### config.mk
export PLATFORM = ihp-sg13g2
export DESIGN_NAME = wb_write_port
export DESIGN_NICKNAME = d
export VERILOG_FILES = /design/src/rtl/wb_write_port.sv
export SDC_FILE = /design/constraint.sdc
export NUM_CORES = 1
export LEC_CHECK = 0
export ABC_AREA = 1
export BUFFER_PORTS_ARGS = -buffer_cell sg13g2_buf_2
export CAP_MARGIN = 15
export CELL_PAD_IN_SITES_DETAIL_PLACEMENT = 1
export CELL_PAD_IN_SITES_GLOBAL_PLACEMENT = 2
export CORE_ASPECT_RATIO = 1.2
export CORE_MARGIN = 35
export CORE_UTILIZATION = 40
export CTS_BUF_LIST = sg13g2_buf_4
export DETAILED_ROUTE_END_ITERATION = 10
export PLACE_DENSITY_LB_ADDON = 0.1
export RECOVER_POWER = 25
export SLEW_MARGIN = 30
export SYNTH_ARGS = -nofsm -noshare
export SYNTH_HDL_FRONTEND = slang
export SYNTH_SLANG_ARGS = --single-unit
export TNS_END_PERCENT = 50
### constraint.sdc
create_clock -name clk -period 2 [get_ports clk]
set_clock_uncertainty 0.1 [all_clocks]
set_input_delay 0.1 -clock clk [delete_from_list [all_inputs] [get_ports clk]]
set_output_delay 0.1 -clock clk [all_outputs]
set_load 0.1 [all_outputs]
### src/rtl/wb_write_port.sv
// Register-file write port: merges ALU results and load responses into an in-order queue
// and retires one write per cycle. Define WB_PENDING_EN to add the pending-write scoreboard output.
module wb_write_port #(
    parameter int DEPTH = 4
) (
    input  logic        clk,
    input  logic        rst,
    input  logic        alu_valid,
    input  logic [3:0]  alu_dest,
    input  logic [31:0] alu_result,
    output logic        alu_ready,
    input  logic        mem_valid,
    input  logic [3:0]  mem_dest,
    input  logic [31:0] mem_data,
    output logic        mem_ready,
    output logic        write_back_en,
    output logic [3:0]  dest_wb,
    output logic [31:0] result_wb
`ifdef WB_PENDING_EN
    ,
    output logic [14:0] pending
`endif
);

    localparam int CW = $clog2(DEPTH + 1);
    localparam int PW = $clog2(DEPTH);
    localparam logic [CW-1:0] DEPTH_C    = CW'(DEPTH);
    localparam logic [CW-1:0] DEPTH_M1_C = CW'(DEPTH - 1);
    localparam logic [PW-1:0] LAST_PTR   = PW'(DEPTH - 1);
    localparam logic [3:0]    PC_IDX     = 4'd15;

    function automatic logic [PW-1:0] ptr_inc(input logic [PW-1:0] p);
        logic [PW-1:0] r;
        if (p == LAST_PTR) begin
            r = '0;
        end else begin
            r = p + PW'(1);
        end
        return r;
    endfunction

    logic [CW-1:0] count_q, count_d;
    logic [PW-1:0] rd_ptr_q, rd_ptr_d;
    logic [PW-1:0] wr_ptr_q, wr_ptr_d;
    logic [3:0]    q_dest_q [DEPTH];
    logic [3:0]    q_dest_d [DEPTH];
    logic [31:0]   q_data_q [DEPTH];
    logic [31:0]   q_data_d [DEPTH];
    logic          wb_en_q, wb_en_d;
    logic [3:0]    dest_wb_q, dest_wb_d;
    logic [31:0]   result_wb_q, result_wb_d;

    logic          mem_ready_s, alu_ready_s;
    logic          mem_keep_s, alu_keep_s;
    logic          have_first_s, have_second_s;
    logic [3:0]    first_dest_s;
    logic [31:0]   first_data_s;
    logic          pop_s, push_a_s, push_b_s;
    logic [3:0]    push_a_dest_s;
    logic [31:0]   push_a_data_s;
    logic [PW-1:0] wp_s;

    // Readies look only at the registered count; ALU keeps one slot free for a same-cycle load.
    always_comb begin
        mem_ready_s = (count_q < DEPTH_C);
        alu_ready_s = (count_q < DEPTH_M1_C);
    end

    assign mem_ready = mem_ready_s;
    assign alu_ready = alu_ready_s;

    // Accepted items bound for r15 (PC) complete the handshake but are dropped here.
    always_comb begin
        mem_keep_s    = mem_valid & mem_ready_s & (mem_dest != PC_IDX);
        alu_keep_s    = alu_valid & alu_ready_s & (alu_dest != PC_IDX);
        have_first_s  = mem_keep_s | alu_keep_s;
        have_second_s = mem_keep_s & alu_keep_s;
        if (mem_keep_s) begin
            first_dest_s = mem_dest;
            first_data_s = mem_data;
        end else begin
            first_dest_s = alu_dest;
            first_data_s = alu_result;
        end
    end

    // Retire selection: queue head first, else bypass the first accepted item; the rest is enqueued.
    always_comb begin
        wb_en_d       = 1'b0;
        dest_wb_d     = dest_wb_q;
        result_wb_d   = result_wb_q;
        rd_ptr_d      = rd_ptr_q;
        pop_s         = 1'b0;
        push_a_s      = 1'b0;
        push_b_s      = 1'b0;
        push_a_dest_s = first_dest_s;
        push_a_data_s = first_data_s;
        if (count_q != '0) begin
            wb_en_d     = 1'b1;
            dest_wb_d   = q_dest_q[rd_ptr_q];
            result_wb_d = q_data_q[rd_ptr_q];
            rd_ptr_d    = ptr_inc(rd_ptr_q);
            pop_s       = 1'b1;
            push_a_s    = have_first_s;
            push_b_s    = have_second_s;
        end else if (have_first_s) begin
            wb_en_d       = 1'b1;
            dest_wb_d     = first_dest_s;
            result_wb_d   = first_data_s;
            push_a_s      = have_second_s;
            push_a_dest_s = alu_dest;
            push_a_data_s = alu_result;
        end else begin
            wb_en_d = 1'b0;
        end
    end

    // Queue storage update; a second push always carries the ALU result behind the load.
    always_comb begin
        q_dest_d = q_dest_q;
        q_data_d = q_data_q;
        wp_s     = wr_ptr_q;
        if (push_a_s) begin
            q_dest_d[wp_s] = push_a_dest_s;
            q_data_d[wp_s] = push_a_data_s;
            wp_s           = ptr_inc(wp_s);
        end else begin
            wp_s = wr_ptr_q;
        end
        if (push_b_s) begin
            q_dest_d[wp_s] = alu_dest;
            q_data_d[wp_s] = alu_result;
            wp_s           = ptr_inc(wp_s);
        end else begin
            wp_s = wp_s;
        end
        wr_ptr_d = wp_s;
        count_d  = count_q + CW'(push_a_s) + CW'(push_b_s) - CW'(pop_s);
    end

    // State registers; reset drops every queued and presented write.
    always_ff @(posedge clk or negedge rst) begin
        if (!rst) begin
            count_q     <= '0;
            rd_ptr_q    <= '0;
            wr_ptr_q    <= '0;
            wb_en_q     <= 1'b0;
            dest_wb_q   <= 4'd0;
            result_wb_q <= 32'd0;
            for (int i = 0; i < DEPTH; i++) begin
                q_dest_q[i] <= 4'd0;
                q_data_q[i] <= 32'd0;
            end
        end else begin
            count_q     <= count_d;
            rd_ptr_q    <= rd_ptr_d;
            wr_ptr_q    <= wr_ptr_d;
            wb_en_q     <= wb_en_d;
            dest_wb_q   <= dest_wb_d;
            result_wb_q <= result_wb_d;
            q_dest_q    <= q_dest_d;
            q_data_q    <= q_data_d;
        end
    end

    assign write_back_en = wb_en_q;
    assign dest_wb       = dest_wb_q;
    assign result_wb     = result_wb_q;

`ifdef WB_PENDING_EN
    function automatic logic [PW-1:0] ptr_add(input logic [PW-1:0] p, input int off);
        int s;
        s = int'(p) + off;
        if (s >= DEPTH) begin
            s = s - DEPTH;
        end else begin
            s = s;
        end
        return PW'(s);
    endfunction

    logic [15:0] pend_s;

    // Live entries are the count_q slots starting at the read pointer, plus the presented write.
    always_comb begin
        pend_s = 16'd0;
        for (int i = 0; i < DEPTH; i++) begin
            if (CW'(i) < count_q) begin
                pend_s[q_dest_q[ptr_add(rd_ptr_q, i)]] = 1'b1;
            end else begin
                pend_s = pend_s;
            end
        end
        if (wb_en_q) begin
            pend_s[dest_wb_q] = 1'b1;
        end else begin
            pend_s = pend_s;
        end
    end

    assign pending = pend_s[14:0];
`endif

endmodule

; Word-level counts from Yosys, hierarchy flattened
; Index checks and enable logic that the tools add are counted.
[op_classes]
magnitude_cmp = 7
add_sub_neg = 6
reduce_logical = 4
n_bitwise = 9
mux = 43
n_eq_ne = 5
[ops]
columns = operator, count
row1 = $mux 32, 9
row2 = $bwmux 128, 2
row3 = $mux 128, 2
row4 = $demux 32 s2, 2
row5 = $bmux 32 s2, 1
row6 = $mux 4, 9
row7 = $bwmux 16, 2
row8 = $mux 16, 2
row9 = $demux 4 s2, 2
row10 = $mux 2, 5
row11 = $ge 3x3->1 const B, 3
row12 = $not 2->3, 3
row13 = $bmux 4 s2, 1
row14 = $ne 4x4->1 const B, 2
row15 = $add 2x1->2 const B, 3
row16 = $add 3x1->3, 2
row17 = $eq 2x2->1 const B, 3
row18 = $lt 3x1->1 const B, 2
row19 = $mux 1, 6
row20 = $and 1x1->1, 5
row21 = $lt 3x2->1 const B, 1
row22 = $lt 3x3->1 const B, 1
row23 = $reduce_bool 3->1, 1
row24 = $sub 3x1->3, 1
row25 = 3 further kinds, 4
[word_totals]
out_inout_bits = 39
word_cells = 88
regBits = 188
input_bits = 76

; Depth between registers and ports, before layout
; Gate-level depths: netlist of run 1.
[depth]
depth_word = 14
mapped_depth = 13
depth_no_buf = 9

; Least setup slack after synthesis of run 1
; OpenSTA, ideal clock, no wires.
[synth_timing]
path_type = register -> register
startpoint = reg count_q[2]
endpoint = reg q_data_q[102] in the netlist's numbering
synth_period_minus_slack_ns = 1.453
setup_ns = 0.118
t_required_ns = 1.782
path_stages_with_launch = 12
path_buffers = 2
arrival_ns = 1.235
setup_slack_ns = 0.547
cell_sequence = dfrbpq_1 inv_2 nand3_1 nor2_1 nand2_2 nand2_2 nand3_1 buf_8 buf_16 nor3_2 nor2b_1 nand2_1
[synth_via]
elab_chain_len = 14
elab_cells_between_ends = 26
classes_between = order compare: 4 / mux: 13 / bitwise: 7 / reduce/logical: 2
[synth_rtl]
columns = item, line
row1 = start: declaration, 42  ; logic [CW-1:0] count_q, count_d;
row2 = start signal: assignment, 155  ; count_q <= count_d;
row3 = $lt 3x3->1 *, 65  ; mem_ready_s = (count_q < DEPTH_C);
row4 = via mem_ready, 15  ; output logic mem_ready,
row5 = $and 1x1->1 * (2 in a row), 74  ; mem_keep_s = mem_valid & mem_ready_s & (mem_dest != PC_IDX);
row6 = $and 1x1->1 or $or 1x1->1 (tied branches), "77, 76"
row7 = $mux 1, 106  ; end else if (have_first_s) begin
row8 = $mux 1, 98  ; if (count_q != '0) begin
row9 = $mux 2, 123  ; if (push_a_s) begin
row10 = $not 2->3 (not written as such), 132  ; q_data_d[wp_s] = alu_result;
row11 = $ge 3x3->1 (not written as such) or $lt 3x1->1 (tied branches), 132
row12 = $logic_and 1x1->1 (not written as such), 132
row13 = $mux 32 (not written as such), 132
row14 = $demux 32 s2, 132
row15 = $bwmux 128, 132
row16 = $mux 128 *, 130  ; if (push_b_s) begin
row17 = end signal: assignment, 162  ; q_data_q <= q_data_d;
row18 = end: declaration, 47  ; logic [31:0] q_data_q [DEPTH];
; The timed path passes the listed nets; every way through them passes the cells marked *.
; A chain may end at the register's enable or synchronous reset.

; Final worst setup path of run 1
[layout_timing]
startpoint = reg count_q[2]
endpoint = reg result_wb_q[30], in the netlist result_wb[30]
[layout_via]
elab_chain_len = 6
elab_cells_between_ends = 12
classes_between = order compare: 2 / mux: 3 / bitwise: 5 / reduce/logical: 2
[layout_rtl]
columns = item, line
row1 = $lt 3x3->1, 65
row2 = $and 1x1->1 (2 in a row), 74
row3 = $mux 32, 78  ; if (mem_keep_s) begin
row4 = $mux 32, 106
row5 = $mux 32, 98
row6 = end signal: assignment, 160  ; result_wb_q <= result_wb_d;
row7 = end: declaration, 51  ; logic [31:0] result_wb_q, result_wb_d;
; Several ways; a longest one is shown, not always the timed one. The select of a mux whose other input is x is not followed.

==> results of run 1 <==
[power groups by stage]
| stage | Combinational (mW) | Sequential [mW] | Clock (mW) |
|---|---|---|---|
| final | 8.39 | 8.24 | 1.92 |
| after global routing | 9.31 | 8.36 | 2.10 |
| after CTS | 8.47 | 8.24 | 1.94 |
| after detailed placement | 8.33 | 8.30 | 0 |
| after global placement | 8.20 | 8.28 | 0 |
| after floorplan | 5.29 | 9.29 | 0 |
[cell type report]
type                       instances  area, sq um
clock buffer                      49        711.2
clock inverter                     4        21.77
fill                            4256        31420
inverter                          87        500.8
multi-input combinational       1273        11610
sequential                       188         9210
timing repair buffer             451         4365
[stage by stage]
stage                     area, sq um  instances  total power, mW
final                           26420       2052            18.55
after global routing            26420       2052            19.77
after CTS                       26420       2052            18.66
after detailed placement        24260       1912            16.63
after global placement          24260       1912            16.48
after floorplan                 23680       1716            14.59
[worst min-delay path, cell delays in order]
cell and delay [ps]:
buf_2 60, nand2_1 50, nand2_1 90, nand2_1 100
nand3_1 90
[repair_timing]
| action | 4_1_cts | 5_1_grt |
|---|---|---|
| setup buffers | 0 | 0 |
| hold buffers | 87 | 0 |
| gates resized for setup | 0 | 6 |
| endpoints found under the hold margin | 185 | 0 |
| setup endpoints to repair | 0 | 60 |
[cell usage in the layout (no fill, tap or decap), drive strengths merged]
cell,count
nor2b,146
nor2,9
buf,413
nand2,521
dfrbpq,188
nand2b,36
xnor2,4
nand4,4
dlygate4sd3,87
nand3,256
a21oi,75
nor4,4
o21ai,73
inv,91
nor3,145
[final timing paths]
check                               from            end  slack, ps
setup / recovery              count_q[2]  result_wb[30]        170
hold / removal              mem_data[31]  result_wb[31]         20
setup reg to reg              count_q[2]  result_wb[30]        170
hold reg to reg            q_data_q[123]  q_data_q[123]        200
max in group asynchronous            rst  result_wb[11]        640
min in group asynchronous            rst   result_wb[0]        450
[logic make-up (layout without fill, tap and decap cells)]
family	Yosys count	count (layout)	share of synthesized area, %
AND/OR/NAND/NOR	1121	1121	43.00
buffers and inverters	255	591	12.18
flip-flops	188	188	38.90
AO/OA/AOI/OAI	148	148	5.671
XOR/XNOR	4	4	0.2452
[metal layers]
metal   global-route usage (%)  vias up  wire [um]
Metal5                       0        -          0
Metal4                       0        0        918
Metal3                   13.48      132      28170
Metal2                   22.00     5781      36060
Metal1                       -     6357          -
[flip-flops by register name, summed over array words and instances (netlist names)]
name / flops
rd_ptr_q: 2
wr_ptr_q: 2
count_q: 3
dest_wb: 4
result_wb: 32
q_data_q: 128
q_dest_q: 16
write_back_en: 1
==> flow_metrics.env, run 1 <==
export IMPL_final_hold_viol_count=0
export IMPL_finalNetCount=2126
export IMPL_ant_nets=0
export IMPL_dp_hpwl_mm=51.04
export IMPL_setup_tns_ps=0
export IMPL_relSlewSlack_pct=88.33
export IMPL_yosysMostFrequentCell="nand2_1"
export IMPL_power_density_mw_per_mm2=702.1
export IMPL_synth_nets=1792
export IMPL_clock_root_buffer="buf_4"
export IMPL_clock_power_share_pct=10.3
export IMPL_whs_ps=18.22
export IMPL_syn_area_sq_mm=0.02368
export IMPL_diodes=0
export IMPL_cts_sinks=188
export IMPL_max_vdd_ir_drop_mv=22.33
export IMPL_fmax_mhz=547.7
export IMPL_period_needed_ps=1826
export IMPL_ios=115
export IMPL_grt_overflow_total=0
export IMPL_drt_iter0_drc=510
export IMPL_synth_largest_area_cell="dfrbpq_1"
export IMPL_post_drt_via_cell_ratio=5.980
export IMPL_cp_max_fo=8
export IMPL_finalSetupViolCount=0
export IMPL_drt_pass1_iter_count=4
export IMPL_critPathKind="flop to flop"
export IMPL_synth_ff_type="dfrbpq_1"
export IMPL_netlist_instances=1716
export IMPL_clk_latency_ps=410
export IMPL_leakagePower_nw=1906
export IMPL_crit_buf_inv=5
export IMPL_grt_pass1_vias=13140
export IMPL_critPathTopFamily="buffers and inverters"
export IMPL_taps=0
export IMPL_ys_ff_latch=188
export IMPL_die_y_um=336.5
export IMPL_worstHoldPathCells=5
export IMPL_gp_congestion=0.4940
export IMPL_grt_total_usage_pct=8.663
export IMPL_avgSynthCellArea_sq_um=13.80
export IMPL_routedWlPerCell_um=31.75
export IMPL_max_stage_delay_ps=250
export IMPL_path_common_cell="buf_1"
export IMPL_pre_cts_slack_ps=110.6
export IMPL_areaGrowthSynthToFinish_pct=11.60
export IMPL_switching_share_pct=40.18
export IMPL_seq_area_frac_synth_pct=38.90
export IMPL_pwr_share_comb_pct=45.2
export IMPL_yosys_top_cells_area="dfrbpq_1 (39%), nand2_1 (16%), nand3_1 (9.8%), nor3_2 (9.0%), nor2b_1 (5.6%)"
export IMPL_numPortBuffers=114
export IMPL_slowest_stage="buf_1"
export IMPL_fp_coreArea_sq_mm=0.05784
export IMPL_clk_pin_slew_ps=50
export IMPL_drv_fanout=1
export IMPL_cts_buffers=49
export IMPL_hold_path_class="input pin to flop"
export IMPL_cp_start_kind="flop"
export IMPL_layout_setup_ws_ps=174.2
export IMPL_p_switching_mw=7.454
export IMPL_violations="max-fanout violations"
export IMPL_rsz0062_at_grt="no"
export IMPL_vias=12270
export IMPL_grt_pass1_wl_mm=98.23
export IMPL_endpoint_kind="flop"
export IMPL_initial_core_util_pct=40.93
export IMPL_drc=0
export IMPL_seq_power_share_pct=44.4
export IMPL_crit_cells=9
export IMPL_routed_wl_mm=65.15
export IMPL_num_rows=69
export IMPL_outcome="complete, but fails checks"
export IMPL_crit_chain="nor3_1 -> buf_1 -> inv_1 -> buf_2 -> nor2_1 -> buf_4 -> buf_1 -> nand2_1 -> nand3_1"
export IMPL_cts_tree="done"
export IMPL_critPathRequiredTime_ps=2190
export IMPL_clock_path_buffers=3
export IMPL_drv_slew=0
export IMPL_antenna_found_initial=0
export IMPL_cts_max_level=5
export IMPL_arrival_ps=2020
export IMPL_netlist_area_leader_share_pct=38.90
export IMPL_dieWidth_um=292.1
export IMPL_grt_max_degree=17
export IMPL_internal_power_mw=11.10
export IMPL_tightestPinTransition_ps=292.6
export IMPL_yosysWarnings=1
export IMPL_die_area_sq_mm=0.09829
export IMPL_cap_violations=0
export IMPL_final_core_util_pct=45.68
export IMPL_ys_top_cells_by_count="nand2_1 (519), nand3_1 (256), dfrbpq_1 (188)"
export IMPL_period_share_pct=91.29
export IMPL_worstRegToRegCells=9
export IMPL_drive_gt1_share_pct=16.72
export IMPL_synth_cell_type_count=24
Power figures use the tool's default switching activity.
==> run 2, diff against run 1 <==
- CELL_PAD_IN_SITES_DETAIL_PLACEMENT: 1 -> 2
==> flow_metrics.env, run 2 (synthesis gave the netlist of run 1 again) <==
export IMPL_worstHoldPathCells=5
export IMPL_arrival_ps=2110
export IMPL_post_drt_via_cell_ratio=6.052
export IMPL_max_vdd_ir_drop_mv=27.27
export IMPL_dieWidth_um=292.1
export IMPL_numPortBuffers=114
export IMPL_min_delay_start="mem_data[31]"
export IMPL_finalPower_mw=18.72
export IMPL_clock_root_buffer="buf_4"
export IMPL_drt_pass1_iter_count=4
export IMPL_r2r_start="count_q[0]"
export IMPL_finalSetupViolCount=0
export IMPL_finalNetCount=2125
export IMPL_grt_overflow_total=0
export IMPL_diodes=0
export IMPL_drv_slew=0
export IMPL_path_common_cell="nand2_1"
export IMPL_clk_pin_slew_ps=50
export IMPL_slowest_stage="nor4_1"
export IMPL_dr_wl_metal3_mm=29.08
export IMPL_leakagePower_nw=2043
export IMPL_relSlewSlack_pct=86.81
export IMPL_drv_fanout=1
export IMPL_drt_iter0_drc=508
export IMPL_outcome="complete, but fails checks"
export IMPL_period_needed_ps=1920
export IMPL_cts_buffers=49
export IMPL_vias=12410
export IMPL_violations="max-fanout violations"
export IMPL_crit_chain="nand2_1 -> nand3_1 -> nor2_1 -> nand2_2 -> nor4_1 -> buf_2 -> buf_1 -> buf_2 -> nand2_1 -> nor2b_1 -> nand2_1"
export IMPL_drt_metal2_wl_mm=39.26
export IMPL_setup_tns_ps=0
export IMPL_ios=115
export IMPL_critPathKind="flop to flop"
export IMPL_taps=0
export IMPL_num_rows=69
export IMPL_design_area_sq_mm=0.02639
export IMPL_metal4_length_um=955
export IMPL_die_area_sq_mm=0.09829
export IMPL_hold_path_end="result_wb[31]"
export IMPL_fp_coreArea_sq_mm=0.05784
export IMPL_power_density_mw_per_mm2=709.4
export IMPL_initial_core_util_pct=40.93
export IMPL_rsz0062_at_grt="yes"
export IMPL_layout_setup_ws_ps=80.40
export IMPL_r2r_slack_ps=80
export IMPL_period_share_pct=95.98
export IMPL_gp_congestion=0.4940
export IMPL_cap_violations=0
export IMPL_ant_nets=0
export IMPL_clk_latency_ps=410
export IMPL_largest_reg_flops=128
export IMPL_antenna_found_initial=0
export IMPL_cts_tree="done"
export IMPL_endpoint_kind="flop"
export IMPL_worstRegToRegCells=11
export IMPL_hold_path_class="input pin to flop"
export IMPL_routed_wl_mm=69.31
export IMPL_routedWlPerCell_um=33.79
export IMPL_areaGrowthSynthToFinish_pct=11.44
export IMPL_final_cell_mix="nand2_1 (519), nand3_1 (256), buf_1 (214)"
export IMPL_fmax_mhz=520.9
export IMPL_final_common_cell="nand2_1"
export IMPL_r2r_end="q_data_q[74]"
export IMPL_cp_max_fo=7
export IMPL_final_hold_viol_count=0
export IMPL_whs_ps=34.98
export IMPL_pre_cts_slack_ps=92.28
export IMPL_clock_path_buffers=3
export IMPL_drive_gt1_share_pct=16.63
export IMPL_grt_max_degree=17
export IMPL_place_area_sq_mm=0.02426
export IMPL_critPathRequiredTime_ps=2190
export IMPL_die_y_um=336.5
export IMPL_cts_max_level=5
export IMPL_grt_pass1_vias=13350
export IMPL_grt_total_usage_pct=9.103
export IMPL_max_stage_delay_ps=250
export IMPL_dp_hpwl_mm=53.50
export IMPL_tightestPinTransition_ps=330.7
export IMPL_cp_start_kind="flop"
export IMPL_drc=0
export IMPL_grt_pass1_wl_mm=102.9
export IMPL_cts_sinks=188
export IMPL_regMostFlops="q_data_q"
-- run 2: changes by cell type in the layout (fill, tap and decap cells not counted), sizes merged --
cell and change:
dlygate4sd3 -1
-- run 2: worst max-delay path, delay by kind of cell (launching register included) --
family	cells	cell delay (ps)
AND/OR/NAND/NOR	8	930
buffers and inverters	3	580
flip-flops	1	200
-- run 2: layout make-up --
cell class | count | area [sq um]
clock inverter | 4 | 21.77
fill | 3970 | 31450
sequential | 188 | 9210
multi-input combinational | 1273 | 11590
clock buffer | 49 | 711.2
timing repair buffer | 450 | 4349
inverter | 87 | 500.8
-- run 2: what timing repair did --
action,CTS,global route
resized for setup,0,4
hold buffers,86,0
endpoints found under the hold margin,184,0
endpoints found under the setup margin,0,78
setup buffers,0,0
-- run 2: report_power, final --
part	switching, mW	internal (mW)
clock	1.01	0.906
sequential	0.615	7.65
combinational	6.00	2.54
total	7.62	11.1
-- run 2: routing by layer --
metal | GRT usage [%] | vias to the layer above | share of wire (%)
Metal5 | 0 | - | 0.027
Metal1 | - | 6367 | -
Metal2 | 23.54 | 5912 | 57
Metal3 | 13.80 | 131 | 42
Metal4 | 0.03017 | 2 | 1.4
-- run 2: per-stage QoR --
step / cells / utilization, %
3_5_place_dp: 1912 / 41.95
5_1_grt: 2051 / 45.62
2_1_floorplan: 1716 / -
4_1_cts: 2051 / 45.65
3_3_place_gp: 1912 / 41.95
6_report: 2051 / 45.62
-- run 2: worst max path at each step --
stage	start	to	slack, ps	cells past startpoint
2_1_floorplan	count_q[2]	q_data_q[102]	550	11
5_1_grt	count_q[0]	q_data_q[74]	-70	11
3_5_place_dp	count_q[0]	q_data_q[103]	90	11
4_1_cts	count_q[0]	q_data_q[100]	60	11
3_3_place_gp	count_q[2]	q_data_q[100]	110	11
6_report	count_q[0]	q_data_q[74]	80	11
==> run 3, diff against run 2 <==
- RECOVER_POWER: 25 -> not set
- SKIP_CTS_REPAIR_TIMING: not set -> 1
==> flow_metrics.env, run 3 (synthesis gave the netlist of run 1 again) <==
export IMPL_num_rows=69
export IMPL_relSlewSlack_pct=86.72
export IMPL_grt_pass1_wl_mm=100.5
export IMPL_die_area_sq_mm=0.09829
export IMPL_cts_tree="done"
export IMPL_layout_setup_ws_ps=86.93
export IMPL_arrival_ps=2110
export IMPL_ios=115
export IMPL_fp_coreArea_sq_mm=0.05784
export IMPL_grt_max_degree=17
export IMPL_grt_total_usage_pct=8.929
export IMPL_ant_nets=0
export IMPL_fillers=3968
export IMPL_dieWidth_um=292.1
export IMPL_post_drt_via_cell_ratio=6.058
export IMPL_violations="max-fanout violations"
export IMPL_drc=0
export IMPL_dp_hpwl_mm=53.50
export IMPL_max_vdd_ir_drop_mv=27.35
export IMPL_whs_ps=30.82
export IMPL_period_share_pct=95.65
export IMPL_cts_sinks=188
export IMPL_vias=12380
export IMPL_cp_max_fo=7
export IMPL_critPathRequiredTime_ps=2200
export IMPL_clock_path_buffers=3
export IMPL_design_area_sq_mm=0.02630
export IMPL_cp_start_kind="flop"
export IMPL_power_density_mw_per_mm2=710.9
export IMPL_cts_buffers=49
export IMPL_outcome="complete, but fails checks"
export IMPL_die_y_um=336.5
export IMPL_drt_iter0_drc=527
export IMPL_largest_reg_flops=128
export IMPL_clk_latency_ps=410
export IMPL_period_needed_ps=1913
export IMPL_taps=0
export IMPL_clock_root_buffer="buf_4"
export IMPL_drive_gt1_share_pct=16.98
export IMPL_routed_wl_mm=68.89
export IMPL_final_cell_mix="nand2_1 (519), nand3_1 (256), buf_1 (208)"
export IMPL_fmax_mhz=522.7
export IMPL_clk_pin_slew_ps=50
export IMPL_finalPower_mw=18.70
export IMPL_regMostFlops="q_data_q"
export IMPL_diodes=0
export IMPL_hold_path_class="input pin to flop"
export IMPL_grt_pass1_vias=13020
export IMPL_antenna_found_initial=0
export IMPL_grt_overflow_total=0
export IMPL_endpoint_kind="flop"
export IMPL_critPathKind="flop to flop"
export IMPL_drv_fanout=1
export IMPL_drv_slew=0
export IMPL_finalSetupViolCount=0
export IMPL_areaGrowthSynthToFinish_pct=11.09
export IMPL_initial_core_util_pct=40.93
export IMPL_cap_violations=0
export IMPL_rsz0062_at_grt="yes"
export IMPL_routedWlPerCell_um=33.70
export IMPL_cts_max_level=5
export IMPL_tightestPinTransition_ps=333.1
export IMPL_pre_cts_slack_ps=92.28
export IMPL_final_hold_viol_count=0
export IMPL_numPortBuffers=114
export IMPL_leakagePower_nw=2049
export IMPL_finalNetCount=2118
export IMPL_gp_congestion=0.4940
export IMPL_drt_pass1_iter_count=5
export IMPL_final_common_cell="nand2_1"
export IMPL_place_area_sq_mm=0.02426
## run 3: cell types whose count changed in the layout (fill, tap and decap cells not counted), sizes merged
| cell | previous run | this run |
|---|---|---|
| dlygate4sd3 | 86 | 79 |
## run 3: critical path, stage by stage (launching register included)
cell and delay (ps):
dfrbpq_1 200, nand2_1 80, nand3_1 90, nor2_1 120
nand2_2 180, nor4_1 260, buf_2 230, buf_1 170
buf_2 170, nand2_1 80, nor2b_1 90, nand2_1 40
## run 3: routing by layer
| metal | vias to the layer above | global-route usage (%) | wire length, um |
|---|---|---|---|
| Metal3 | 150 | 13.74 | 28860 |
| Metal2 | 5880 | 22.84 | 38900 |
| Metal4 | 2 | 0.03017 | 1120 |
| Metal1 | 6350 | - | - |
| Metal5 | - | 0 | 7 |
## run 3: final timing paths
check | start | to | slack (ps) | cells after the start
worst min-delay path | mem_data[31] | result_wb[31] | 30 | 5
max in group asynchronous | rst | q_data_q[76] | 820 | 5
worst max register to register | count_q[0] | q_data_q[74] | 90 | 11
min in group asynchronous | rst | q_data_q[69] | 340 | 3
worst max-delay path | count_q[0] | q_data_q[74] | 90 | 11
worst min register to register | q_data_q[123] | q_data_q[123] | 200 | 2
## run 3: layout make-up
type                    count  area [sq um]  area share, %
clock buffers              49         711.2          2.704
flip-flops and latches    188          9210          35.02
clock inverters             4         21.77        0.08278
multi-input cells        1273         11590          44.07
repair buffers            443          4266          16.22
inverters                  87         500.8          1.904
## run 3: stage by stage
step / cells / utilization, % / TNS (ps)
2_1_floorplan: 1716 / - / 0
3_3_place_gp: 1912 / 41.95 / 0
3_5_place_dp: 1912 / 41.95 / 0
4_1_cts: 1965 / 43.22 / 0
5_1_grt: 2044 / 45.47 / -1042
6_report: 2044 / 45.47 / 0
## run 3: report_power, final
group / internal [mW] / switching [mW]
clock: 0.906 / 1.01
sequential: 7.65 / 0.617
combinational: 2.53 / 5.98
